`config.mk`:
```
export PLATFORM = asap7
export DESIGN_NAME = memory_stage
export DESIGN_NICKNAME = d
export VERILOG_FILES = /design/src/rtl/memory_stage.sv
export SDC_FILE = /design/constraint.sdc
export NUM_CORES = 1
export LEC_CHECK = 0
export BUFFER_PORTS_ARGS = -buffer_cell BUFx2_ASAP7_75t_R
export CORE_ASPECT_RATIO = 1.1
export CORE_MARGIN = 1
export CORE_UTILIZATION = 42
export CORNER = BC
export CTS_CLUSTER_SIZE = 12
export DETAILED_ROUTE_END_ITERATION = 12
export PLACE_DENSITY = 0.71
export SLEW_MARGIN = 20
export SYNTH_ARGS = -nofsm -noshare
export SYNTH_HDL_FRONTEND = slang
export SYNTH_SLANG_ARGS = --single-unit
```
`constraint.sdc`:
```
# times in ps, capacitances in fF
create_clock -name clk -period 799 [get_ports clk]
set_clock_uncertainty 10 [all_clocks]
set_input_delay 119.85 -clock clk [delete_from_list [all_inputs] [get_ports clk]]
set_output_delay 119.85 -clock clk [all_outputs]
set_load 3 [all_outputs]
```
`src/rtl/memory_stage.sv`:
```
// Memory pipeline stage: EX/MEM register plus a blocking data-memory handshake.
// Aligned loads/stores wait in REQ until mem_ack. Misaligned ops are flagged and skip the access.
module memory_stage #(
    parameter int N = 64
) (
    input  logic         clk,
    input  logic         reset,
    input  logic         valid_E,
    input  logic         Branch_E,
    input  logic         MemRead_E,
    input  logic         MemWrite_E,
    input  logic [N-1:0] aluResult_E,
    input  logic [N-1:0] writeData_E,
    input  logic [N-1:0] PCBranch_E,
    input  logic         zero_E,
    output logic         stall,
    output logic         mem_req,
    output logic         mem_we,
    output logic [N-1:0] mem_addr,
    output logic [N-1:0] mem_wdata,
    input  logic         mem_ack,
    input  logic [N-1:0] mem_rdata,
    output logic         valid_M,
    output logic [N-1:0] aluResult_M,
    output logic [N-1:0] readData_M,
    output logic [N-1:0] PCBranch_M,
    output logic         PCSrc_M,
    output logic         misaligned_M,
    output logic [31:0]  stall_count
);

    typedef enum logic [1:0] {IDLE, REQ, DONE} state_t;

    state_t       state_reg, state_next;
    logic         valid_reg, branch_reg, mem_read_reg, mem_write_reg, zero_reg;
    logic [N-1:0] alu_result_reg, write_data_reg, pc_branch_reg;
    logic [N-1:0] read_data_reg, read_data_next;
    logic [31:0]  stall_count_reg;
    logic         capture;
    logic         start_access;

    // The EX/MEM register loads whenever the stage is not waiting on memory.
    assign capture      = (state_reg != REQ);
    assign start_access = valid_E & (MemRead_E | MemWrite_E) & (aluResult_E[2:0] == 3'b000);

    always_comb begin
        state_next     = state_reg;
        read_data_next = read_data_reg;
        case (state_reg)
            REQ: begin
                if (mem_ack) begin
                    state_next = DONE;
                    if (mem_read_reg) begin
                        read_data_next = mem_rdata;
                    end
                end
            end
            default: begin
                state_next = start_access ? REQ : IDLE;
            end
        endcase
    end

    always_ff @(posedge clk or posedge reset) begin
        if (reset) begin
            state_reg     <= IDLE;
            read_data_reg <= '0;
        end else begin
            state_reg     <= state_next;
            read_data_reg <= read_data_next;
        end
    end

    always_ff @(posedge clk or posedge reset) begin
        if (reset) begin
            valid_reg      <= 1'b0;
            branch_reg     <= 1'b0;
            mem_read_reg   <= 1'b0;
            mem_write_reg  <= 1'b0;
            zero_reg       <= 1'b0;
            alu_result_reg <= '0;
            write_data_reg <= '0;
            pc_branch_reg  <= '0;
        end else if (capture) begin
            valid_reg      <= valid_E;
            branch_reg     <= Branch_E;
            mem_read_reg   <= MemRead_E;
            mem_write_reg  <= MemWrite_E;
            zero_reg       <= zero_E;
            alu_result_reg <= aluResult_E;
            write_data_reg <= writeData_E;
            pc_branch_reg  <= PCBranch_E;
        end
    end

    always_ff @(posedge clk or posedge reset) begin
        if (reset) begin
            stall_count_reg <= '0;
        end else if (stall && (stall_count_reg != 32'hFFFF_FFFF)) begin
            stall_count_reg <= stall_count_reg + 32'd1;
        end
    end

    assign stall        = (state_reg == REQ);
    assign mem_req      = (state_reg == REQ);
    assign mem_we       = mem_write_reg;
    assign mem_addr     = alu_result_reg;
    assign mem_wdata    = write_data_reg;
    assign valid_M      = valid_reg & (state_reg != REQ);
    assign aluResult_M  = alu_result_reg;
    assign readData_M   = read_data_reg;
    assign PCBranch_M   = pc_branch_reg;
    assign PCSrc_M      = valid_reg & branch_reg & zero_reg;
    // Only a valid memory op can fault; bubbles never raise the flag.
    assign misaligned_M = valid_reg & (mem_read_reg | mem_write_reg) & (alu_result_reg[2:0] != 3'b000);
    assign stall_count  = stall_count_reg;

endmodule

```
======== Yosys cells after proc, flatten, opt, wreduce, memory -nomap -nowiden ========
Cells that the tools add are included.
word-level totals
  flip-flop bits (word level) ............. 295
  bits in latches ......................... 0
  memory bits (writable) .................. 0
  memory bits (read-only) ................. 0
  bits of input ports ..................... 264
  output and inout bits ................... 358
  memories ................................ 0
operators by class
  $add $sub $neg .......................... 1
  multiply operators ...................... 0
  div/mod/pow operators ................... 0
  order comparisons ....................... 0
  eq/ne operators ......................... 4
  shifts and indexed selects .............. 0
  muxes and demuxes ....................... 3
  bitwise logic cells ..................... 9
  reduce and logical (&&, ||, !) cells .... 4
operator list
  operator                                                count
  adder 32 x 1 -> 32 bit (second input constant)          1
  inequality test 32 bit (second input constant)          1
  bitwise AND 1 bit                                       7
  two-way mux 2 bit                                       2
  inequality test 2 x 1 -> 1 bit (second input constant)  2
  zero test 3 bit                                         1
  AND reduction 3 bit                                     1
  nonzero test 3 bit                                      1
  equality test 2 x 1 -> 1 bit (second input constant)    1
  OR 1 bit                                                2
  logical AND 1 bit                                       1
  two-way mux 1 bit                                       1

======== Longest topological paths before layout ========
Gate-level depths: netlist (run 1).
  depth in word-level cells ............... 5
  mapped depth ............................ 8

======== Worst setup path after synthesis (run 1) ========
Ideal clock, no wire load.
  path type ............................... register to output
  start ................................... reg state_reg[1]
  end ..................................... out stall
  arrival ................................. 133.1 ps
  required time ........................... 669.2 ps
  path slack .............................. 536.0 ps
  cell stages (with the launch flop) ...... 6
  buffers on the path ..................... 3
  cell sequence ........................... DFFASRHQNx1 -> BUFx2 -> NAND2x1 -> BUFx2 -> INVx1 -> BUFx2
on the way
  cells in the longest elaborated chain, start to end .. 1
ends and longest elaborated chain
  element                       line  text
  start, declared               34    state_t state_reg, state_next;
  start signal, assigned        69    state_reg <= state_next;
  equality test 2 x 1 -> 1 bit  n/a
  end, declared                 16    output logic stall,
Every way passes these cells.

======== Worst setup path after layout (run 1) ========
  start ................................... reg state_reg[0]
  end ..................................... out valid_M
on the way
  cells in the longest elaborated chain, start to end .. 2
ends and longest elaborated chain
  element                         line  text
  inequality test 2 x 1 -> 1 bit  109   assign valid_M = valid_reg & (state_reg != REQ);
  bitwise AND 1 bit               109
  end, declared                   23    output logic valid_M,
Every way passes these cells.

==> flow_metrics.env, run 1 <==
export IMPL_combPwrFrac_pct=27.5
export IMPL_grt_setup_unrepaired="false"
export IMPL_wire_per_inst_um=2.27
export IMPL_path_class="flop to output port"
export IMPL_grt_ovfl_total=0
export IMPL_drv_slew=0
export IMPL_crit_family="buffers and inverters"
export IMPL_cp_required_ps=669
export IMPL_rows=82
export IMPL_setup_viol=0
export IMPL_synth_top_area_share_pct=58.1
export IMPL_finalCritPeriodShare_pct=55.9
export IMPL_grt_max_degree=137
export IMPL_dr_wl_m3_um=2220
export IMPL_clockPowerShare_pct=34.0
export IMPL_netlist_top_cells_area="DFFASRHQNx1 58%, AO21x1 9.1%, AND3x1 8.9%"
export IMPL_worstPathCellList="INVx3 > NAND2x2 > BUFx3 > INVx1 > NOR2x1 > BUFx2"
export IMPL_fin_ws_ps=353
export IMPL_crit_buf_inv=4
export IMPL_drt_pass1_iter_count=4
export IMPL_coreArea_um2=451
export IMPL_io_buffer_count=621
export IMPL_htreeDepth=1
export IMPL_start_util_pct=42.7
export IMPL_routed_top_layer="M5"
export IMPL_multi_input_area_um2=56.9
export IMPL_power_frac_seq_pct=38.6
export IMPL_fillers=2358
export IMPL_power_switching_w=0.000484
export IMPL_synth_ff_type="DFFASRHQNx1"
export IMPL_arrival_ps=316
export IMPL_cts_path_max_buffers=3
export IMPL_drc=0
export IMPL_grt_pass1_vias=14000
export IMPL_fmax_mhz=2240
export IMPL_seq_area_frac_synth_pct=58.1
export IMPL_netlist_area_um2=192
export IMPL_hp_class="flop to flop"
export IMPL_finalPower_w=0.00155
export IMPL_hold_violations=0
export IMPL_drive_above_1_share_pct=35.2
export IMPL_viasPerCell=6.49
export IMPL_whs_ps=32.4
export IMPL_netlist_top_cells_count="297 x INVx1, 295 x DFFASRHQNx1, 200 x AO21x1, 195 x AND3x1, 145 x BUFx2"
export IMPL_path_max_fanout=76
export IMPL_start_kind="flop"
export IMPL_grt_use_total_pct=11.1
export IMPL_status="finished, final reports clean"
export IMPL_power_density_nw_per_um2=6060
export IMPL_antennaDiodeCount=0
export IMPL_syn_inst=1350
export IMPL_dpl_worst_slack_ps=417
export IMPL_gp_congestion=0.579
export IMPL_grt_pass1_wl_um=7810
export IMPL_setup_tns_ps=0
export IMPL_cts_setup_buffers=0
export IMPL_layout_min_cycle_time_ps=446
export IMPL_leakagePower_nw=119
export IMPL_ys_warn_count=1
export IMPL_syn_to_final_growth_pct=33.0
export IMPL_stdcell_area_um2=256
export IMPL_io_pin_count=622
export IMPL_vias=15100
export IMPL_die_h_um=24.5
export IMPL_drtAntennaViolNets=0
export IMPL_synth_cell_types=24
export IMPL_worstMarginPinSlew_ps=233
export IMPL_vdd_ir_drop_max_mv=3.14
export IMPL_regArea_um2=112
export IMPL_die_area_um2=548
export IMPL_crit_path_top_delay_cell="BUFx3"
export IMPL_clk_latency_ps=75
export IMPL_cpPeakStageDelay_ps=59
export IMPL_ctsRootBufferMaster="BUFx8"
export IMPL_routedLengthm2_um=1650
export IMPL_yosysMostFrequentCell="INVx1"
export IMPL_cts_resized=0
export IMPL_dr_wl_m4_um=910
export IMPL_max_slew_margin_pct=27.2
export IMPL_synthArstFlopShare_pct=100
export IMPL_placed_area_um2=246
export IMPL_die_w_um=22.4
export IMPL_synth_seq_cells=295
export IMPL_cts_tree="done"
export IMPL_switching_share_pct=31.2
export IMPL_clkTransAtPathRegs_ps=10
export IMPL_drt_iter0_markers=469
export IMPL_wirelength_um=5270
export IMPL_place_hpwl_um=3920
export IMPL_cts_buffers=28
export IMPL_power_internal_w=0.00107
export IMPL_nNetsFinal=2425
export IMPL_crit_path_end_kind="output port"
export IMPL_holdBufCountCts=0
export IMPL_syn_avg_cell_area_um2=0.143
export IMPL_cts_sinks=295
export IMPL_yosysTopAreaCell="DFFASRHQNx1"
export IMPL_maxCapViolCount=0
==> layer usage <==
layer / track usage (%) / vias to the layer above
M7: 0 / -
M6: 0 / 0
M5: 5.57 / 0
M4: 6.57 / 380
M3: 19.8 / 1384
M2: 23.7 / 7891
M1: - / 5435
==> per-stage QoR <==
| stage | instances | util, % |
|---|---|---|
| after floorplan | 1644 | - |
| after global placement | 2291 | 54.5 |
| after detailed placement | 2292 | 54.6 |
| after CTS | 2322 | 56.6 |
| after global routing | 2325 | 56.8 |
| final | 2325 | 56.8 |
==> logic make-up (layout without fill, tap and decap cells) <==
kind of cell           Yosys count  count (layout)  share of synthesized area (%)
flip-flops                     295             295                           58.1
other                            1             295                         0.0227
AND/OR/NAND/NOR                314             314                           14.5
XOR/XNOR                        22              22                           1.91
buffers and inverters          444             961                           12.4
AO/OA/AOI/OAI                  274             274                           13.1
==> area by class of cell <==
class | count | area share [%]
tap | 164 | 1.87
multi-input combinational | 610 | 22.2
inverter | 297 | 5.10
clock inverter | 1 | 0.0342
sequential | 295 | 43.7
timing repair buffer | 634 | 18.6
clock buffer | 29 | 3.46
tie | 295 | 5.04
==> power by group through the flow <==
| stage | clock network (W) | registers, W | logic (W) |
|---|---|---|---|
| floorplan | 0 | 0.000613 | 0.000285 |
| global placement | 0 | 0.000606 | 0.000422 |
| detailed placement | 0 | 0.000607 | 0.000424 |
| CTS | 0.000534 | 0.000599 | 0.000426 |
| global route | 0.000552 | 0.000602 | 0.000444 |
| finish | 0.000527 | 0.000598 | 0.000426 |
==> cell usage in the layout (no fill, tap or decap), types with 9 or more instances in the layout <==
master and instances:
OR3x1 16, AND2x2 9, AO21x1 200, OA21x2 64, DFFASRHQNx1 295, XNOR2x1 10
NAND2x1 65, INVx1 295, OR4x1 11, TIEHIx1 295, BUFx2 621, BUFx16f 30
XNOR2x2 12, AND3x1 195
==> worst paths after layout <==
check                                            start  slack, ps  cells past startpoint                          end
setup / recovery              state_reg[0]$_DFFE_PP0P_        353                      6                      valid_M
hold / removal             stall_count[31]$_DFFE_PP0P_         32                      1  stall_count[31]$_DFFE_PP0P_
setup reg to reg              state_reg[0]$_DFFE_PP0P_        429                      6   readData_M[32]$_DFFE_PP0P_
hold reg to reg            stall_count[31]$_DFFE_PP0P_         32                      1  stall_count[31]$_DFFE_PP0P_
max in group asynchronous                        reset        513                      5   readData_M[46]$_DFFE_PP0P_
min in group asynchronous                        reset         63                      2  stall_count[20]$_DFFE_PP0P_
Note: power is estimated with default switching activity, not from simulation.
==> run 2, diff against run 1 <==
--- a/config.mk
+++ b/config.mk
@@ -12,7 +12,7 @@
 export CORNER = BC
 export CTS_CLUSTER_SIZE = 12
 export DETAILED_ROUTE_END_ITERATION = 12
-export PLACE_DENSITY = 0.71
+export PLACE_DENSITY = 0.74
 export SLEW_MARGIN = 20
 export SYNTH_ARGS = -nofsm -noshare
 export SYNTH_HDL_FRONTEND = slang
==> constraint.sdc (replaced) <==
# times in ps, capacitances in fF
create_clock -name clk -period 399 [get_ports clk]
set_clock_uncertainty 10 [all_clocks]
set_input_delay 59.85 -clock clk [delete_from_list [all_inputs] [get_ports clk]]
set_output_delay 59.85 -clock clk [all_outputs]
set_load 3 [all_outputs]
==> run 2 against run 1 <==
Net effect:
- core utilization increased by 6.6 points
- non-clock buffer count increased by 406
- sequential share of layout area decreased by 4.6 points
- clock power increased by 99%
==> flow_metrics.env, run 2 (synthesis gave the netlist of run 1 again) <==
export IMPL_io_buffer_count=621
export IMPL_antennaDiodeCount=0
export IMPL_syn_to_final_growth_pct=48.5
export IMPL_die_h_um=24.5
export IMPL_drive_above_1_share_pct=45.4
export IMPL_drtAntennaViolNets=0
export IMPL_htreeDepth=1
export IMPL_start_kind="flop"
export IMPL_mostFrequentLayoutCells="1,021 x BUFx2, 295 x DFFASRHQNx1, 295 x TIEHIx1, 295 x INVx1, 200 x AO21x1"
export IMPL_grt_pass1_wl_um=8790
export IMPL_die_area_um2=548
export IMPL_hp_class="input port to flop"
export IMPL_start_util_pct=42.7
export IMPL_cp_required_ps=329
export IMPL_grt_use_total_pct=12.3
export IMPL_grt_ovfl_total=0
export IMPL_whs_ps=2.51
export IMPL_ctsRootBufferMaster="BUFx8"
export IMPL_hold_violations=0
export IMPL_cts_sinks=295
export IMPL_fmax_mhz=3080
export IMPL_finalCritPeriodShare_pct=81.3
export IMPL_arrival_ps=254
export IMPL_cts_path_max_buffers=3
export IMPL_cts_resized=0
export IMPL_rows=82
export IMPL_nNetsFinal=2831
export IMPL_clkTransAtPathRegs_ps=11
export IMPL_cts_buffers=28
export IMPL_worstPathCellList="NAND2x2 > BUFx3 > INVx1 > NOR2x1 > BUFx2"
export IMPL_grt_setup_unrepaired="false"
export IMPL_io_pin_count=622
export IMPL_crit_family="buffers and inverters"
export IMPL_clk_latency_ps=73
export IMPL_drc=0
export IMPL_power_density_nw_per_um2=11200
export IMPL_path_max_fanout=41
export IMPL_vdd_ir_drop_max_mv=5.18
export IMPL_cpPeakStageDelay_ps=53
export IMPL_worstMarginPinSlew_ps=198
export IMPL_wire_per_inst_um=2.16
export IMPL_setup_viol=0
export IMPL_crit_path_top_delay_cell="DFFASRHQNx1"
export IMPL_grt_pass1_vias=16300
export IMPL_drv_slew=0
export IMPL_drt_iter0_markers=650
export IMPL_maxCapViolCount=0
export IMPL_coreArea_um2=451
export IMPL_drt_pass1_iter_count=4
export IMPL_max_slew_margin_pct=38.1
export IMPL_die_w_um=22.4
export IMPL_crit_path_end_kind="output port"
export IMPL_crit_buf_inv=3
export IMPL_leakagePower_nw=137
export IMPL_layout_min_cycle_time_ps=324
export IMPL_wirelength_um=5900
export IMPL_status="finished, final reports clean"
export IMPL_cts_tree="done"
export IMPL_vias=17600
export IMPL_holdBufCountCts=382
export IMPL_path_class="flop to output port"
export IMPL_setup_tns_ps=0
export IMPL_cts_setup_buffers=0
export IMPL_place_hpwl_um=3970
export IMPL_grt_max_degree=153
export IMPL_layout_commonest_cell="BUFx2"
export IMPL_viasPerCell=6.43
export IMPL_gp_congestion=0.583
==> run 2: metal layers <==
metal | wire (µm) | global-route usage, % | part of all wire [%]
M4 | 1010 | 5.18 | 17
M2 | 1760 | 27.0 | 30
M3 | 2760 | 24.3 | 47
M7 | 0 | 0 | 0
M5 | 371 | 4.07 | 6.3
M6 | 0 | 0 | 0
==> run 2: where the power goes <==
| group | total [W] | switching (W) | internal [W] |
|---|---|---|---|
| sequential | 0.00120 | 0.0000909 | 0.00111 |
| combinational | 0.000956 | 0.000496 | 0.000460 |
| clock | 0.00105 | 0.000421 | 0.000634 |
| total | 0.00321 | 0.00101 | 0.00220 |
==> run 2: worst paths after layout <==
path,startpoint,end,slack [ps],depth (start not counted)
worst min-delay path,PCBranch_E[15],PCBranch_M[15]$_DFFE_PP0P_,3,3
worst max-delay path,state_reg[1]$_DFFE_PP0P_,valid_M,75,5
worst min register to register,stall_count[30]$_DFFE_PP0P_,stall_count[31]$_DFFE_PP0P_,27,1
max in group asynchronous,reset,aluResult_M[45]$_DFFE_PP0P_,244,5
worst max register to register,state_reg[1]$_DFFE_PP0P_,mem_wdata[36]$_DFFE_PP0P_,93,4
min in group asynchronous,reset,readData_M[59]$_DFFE_PP0P_,3,3
==> run 2: worst reg2reg max path, delay by kind of cell (launching register included) <==
kind            cells  stage delay (ps)
compound gates      1               14
buf+inv             2              116
flops               1               53
simple gates        1               95
==> run 2: cell type report <==
| class | instances | area, µm² |
|---|---|---|
| Inverter | 297 | 13.1 |
| Clock inverter | 1 | 0.0875 |
| Tap cell | 164 | 4.78 |
| Clock buffer | 29 | 8.86 |
| Tie cell | 295 | 12.9 |
| Timing Repair Buffer | 1040 | 77.4 |
| Fill cell | 1891 | 165 |
| Sequential cell | 295 | 112 |
| Multi-Input combinational cell | 610 | 56.9 |
==> run 2: per-stage QoR <==
step,setup WS [ps],cells,total power [W],utilization (%),instance area [µm²]
after detailed placement,134,2297,0.00207,54.7,246
after CTS,69.8,2709,0.00320,62.9,283
final,74.7,2731,0.00321,63.4,286
after floorplan,51.5,1644,0.00179,-,205
after global placement,137,2297,0.00206,54.7,246
after global routing,64.5,2731,0.00329,63.4,286
==> run 3, diff against run 2 <==
--- a/config.mk
+++ b/config.mk
@@ -12,7 +12,7 @@
 export CORNER = BC
 export CTS_CLUSTER_SIZE = 12
 export DETAILED_ROUTE_END_ITERATION = 12
-export PLACE_DENSITY = 0.74
+export PLACE_DENSITY = 0.71
 export SLEW_MARGIN = 20
 export SYNTH_ARGS = -nofsm -noshare
 export SYNTH_HDL_FRONTEND = slang
==> constraint.sdc (replaced) <==
# times in ps, capacitances in fF
create_clock -name clk -period 320 [get_ports clk]
set_clock_uncertainty 10 [all_clocks]
set_input_delay 48 -clock clk [delete_from_list [all_inputs] [get_ports clk]]
set_output_delay 48 -clock clk [all_outputs]
set_load 3 [all_outputs]
==> run 3 against run 2 <==
Net effect:
- core utilization grew 4.1 points
- first-iteration DRC count shrank 25%
- wire length grew 6.8%
- hold slack gained 0.15 ps
- clock power grew 26%
- total power grew 28%
- clock-buffer cell count is the same
- final cell count grew 9.4%
- setup slack lost 56 ps
- non-clock buffer count grew 256
- die area is the same
- via count grew 7.3%
- highest routed layer unchanged
==> flow_metrics.env, run 3 (synthesis gave the netlist of run 1 again) <==
export IMPL_place_hpwl_um=3980
export IMPL_die_area_um2=548
export IMPL_cts_setup_buffers=0
export IMPL_path_class="flop to output port"
export IMPL_holdPathStages=4
export IMPL_status="finished, final reports clean"
export IMPL_setup_worst_path_start="state_reg[1]$_DFFE_PP0P_"
export IMPL_cp_required_ps=262
export IMPL_leakagePower_nw=149
export IMPL_cts_sinks=295
export IMPL_fin_ws_ps=18.8
export IMPL_clk_latency_ps=74
export IMPL_start_util_pct=42.7
export IMPL_setup_tns_ps=0
export IMPL_grt_max_degree=125
export IMPL_max_slew_margin_pct=12.1
export IMPL_viasPerCell=6.31
export IMPL_grt_pass1_wl_um=9040
export IMPL_antennaDiodeCount=0
export IMPL_vias=18900
export IMPL_grt_pass1_vias=16800
export IMPL_wirelength_um=6290
export IMPL_crit_buf_inv=3
export IMPL_dr_wl_m4_um=1040
export IMPL_routedLengthm2_um=1840
export IMPL_die_h_um=24.5
export IMPL_crit_family="buffers and inverters"
export IMPL_drive_above_1_share_pct=50.4
export IMPL_drt_pass1_iter_count=4
export IMPL_syn_to_final_growth_pct=58.2
export IMPL_clkTransAtPathRegs_ps=10
export IMPL_io_pin_count=622
export IMPL_r2r_slack_ps=50
export IMPL_drc=0
export IMPL_htreeDepth=1
export IMPL_die_w_um=22.4
export IMPL_drtAntennaViolNets=0
export IMPL_crit_path_end_kind="output port"
export IMPL_hp_class="input port to flop"
export IMPL_worstMarginPinSlew_ps=281
export IMPL_holdBufCountCts=468
export IMPL_fmax_mhz=3320
export IMPL_rows=82
export IMPL_gp_congestion=0.579
export IMPL_ctsRootBufferMaster="BUFx8"
export IMPL_vdd_ir_drop_max_mv=8.15
export IMPL_layout_commonest_cell="BUFx2"
export IMPL_endpoint="valid_M"
export IMPL_grt_ovfl_total=0
export IMPL_finalPower_w=0.00410
export IMPL_cts_resized=0
export IMPL_finalCritPeriodShare_pct=94.1
export IMPL_dpl_worst_slack_ps=54.8
export IMPL_rr_worst_depth=6
export IMPL_path_max_fanout=53
export IMPL_dr_wl_m3_um=3060
export IMPL_layout_min_cycle_time_ps=301
export IMPL_reg2reg_to="stall_count[19]$_DFFE_PP0P_"
export IMPL_io_buffer_count=621
export IMPL_power_density_nw_per_um2=13500
export IMPL_start_kind="flop"
export IMPL_grt_use_total_pct=12.7
export IMPL_grt_setup_unrepaired="false"
export IMPL_cts_tree="done"
export IMPL_rr_startpoint="stall_count[22]$_DFFE_PP0P_"
export IMPL_crit_path_top_delay_cell="DFFASRHQNx1"
export IMPL_maxCapViolCount=0
export IMPL_hold_violations=0
export IMPL_cp_depth=5
export IMPL_cpPeakStageDelay_ps=53
export IMPL_cts_path_max_buffers=3
export IMPL_coreArea_um2=451
export IMPL_setup_viol=0
export IMPL_nNetsFinal=3087
export IMPL_drt_iter0_markers=486
export IMPL_arrival_ps=243
export IMPL_cts_buffers=28
export IMPL_worstPathCellList="NAND2x2 > BUFx6f > INVx1 > NOR2x1 > BUFx2"
export IMPL_wire_per_inst_um=2.11
export IMPL_mostFrequentLayoutCells="1,275 x BUFx2, 295 x DFFASRHQNx1, 295 x TIEHIx1, 295 x INVx1, 200 x AO21x1"
export IMPL_drv_slew=0
-- run 3: cell types whose count changed in the layout (fill, tap and decap cells not counted) --
cell,delta
BUFx3,-2
BUFx16f,-2
BUFx2,+254
BUFx6f,+6
-- run 3: power by group --
part           switching [W]  internal, W  leakage [nW]  total, W
Sequential          0.000111      0.00138          34.8   0.00149
Combinational       0.000644     0.000640           105   0.00128
Clock               0.000528     0.000790          9.00   0.00132
Total                0.00128      0.00281           149   0.00410
-- run 3: per-stage QoR --
stage               cells  cell area (µm²)  util (%)  hold slack (ps)
floorplan            1644              205         -             27.9
global placement     2301              247      54.8             29.9
detailed placement   2301              247      54.8             30.8
CTS                  2799              290      64.4            -22.5
global route         2987              304      67.5           -0.747
finish               2987              304      67.5             2.66
-- run 3: layer usage --
metal  vias to the layer above  GRT usage [%]  part of all wire, %
M1                        6761              -                    -
M4                         361           5.74                   17
M6                           0         0.0113                    0
M2                        9757           27.0                   29
M5                           0           4.42                  5.6
M3                        1972           25.3                   49
M7                           -         0.0723                    0
-- run 3: how the worst min path moves through the flow --
stage / startpoint / end
after floorplan: stall_count[31]$_DFFE_PP0P_ / stall_count[31]$_DFFE_PP0P_
final: PCBranch_E[52] / PCBranch_M[52]$_DFFE_PP0P_
after detailed placement: stall_count[31]$_DFFE_PP0P_ / stall_count[31]$_DFFE_PP0P_
after global routing: aluResult_E[13] / aluResult_M[13]$_DFFE_PP0P_
after CTS: aluResult_E[32] / aluResult_M[32]$_DFFE_PP0P_
after global placement: stall_count[31]$_DFFE_PP0P_ / stall_count[31]$_DFFE_PP0P_
-- run 3: area by class of cell --
cell class,count,area (µm²)
clock buffer,29,8.86
timing repair buffer,1296,96.0
sequential,295,112
inverter,297,13.1
multi-input combinational,610,56.9
fill,1828,146
tie,295,12.9
tap,164,4.78
clock inverter,1,0.0875
-- run 3: worst reg2reg max path, stage by stage, from the launching register on --
cell         delay, ps
DFFASRHQNx1         53
OR4x1               40
OR5x1               45
NOR3x1              17
OR3x1               40
OR5x1               30
XNOR2x2             21
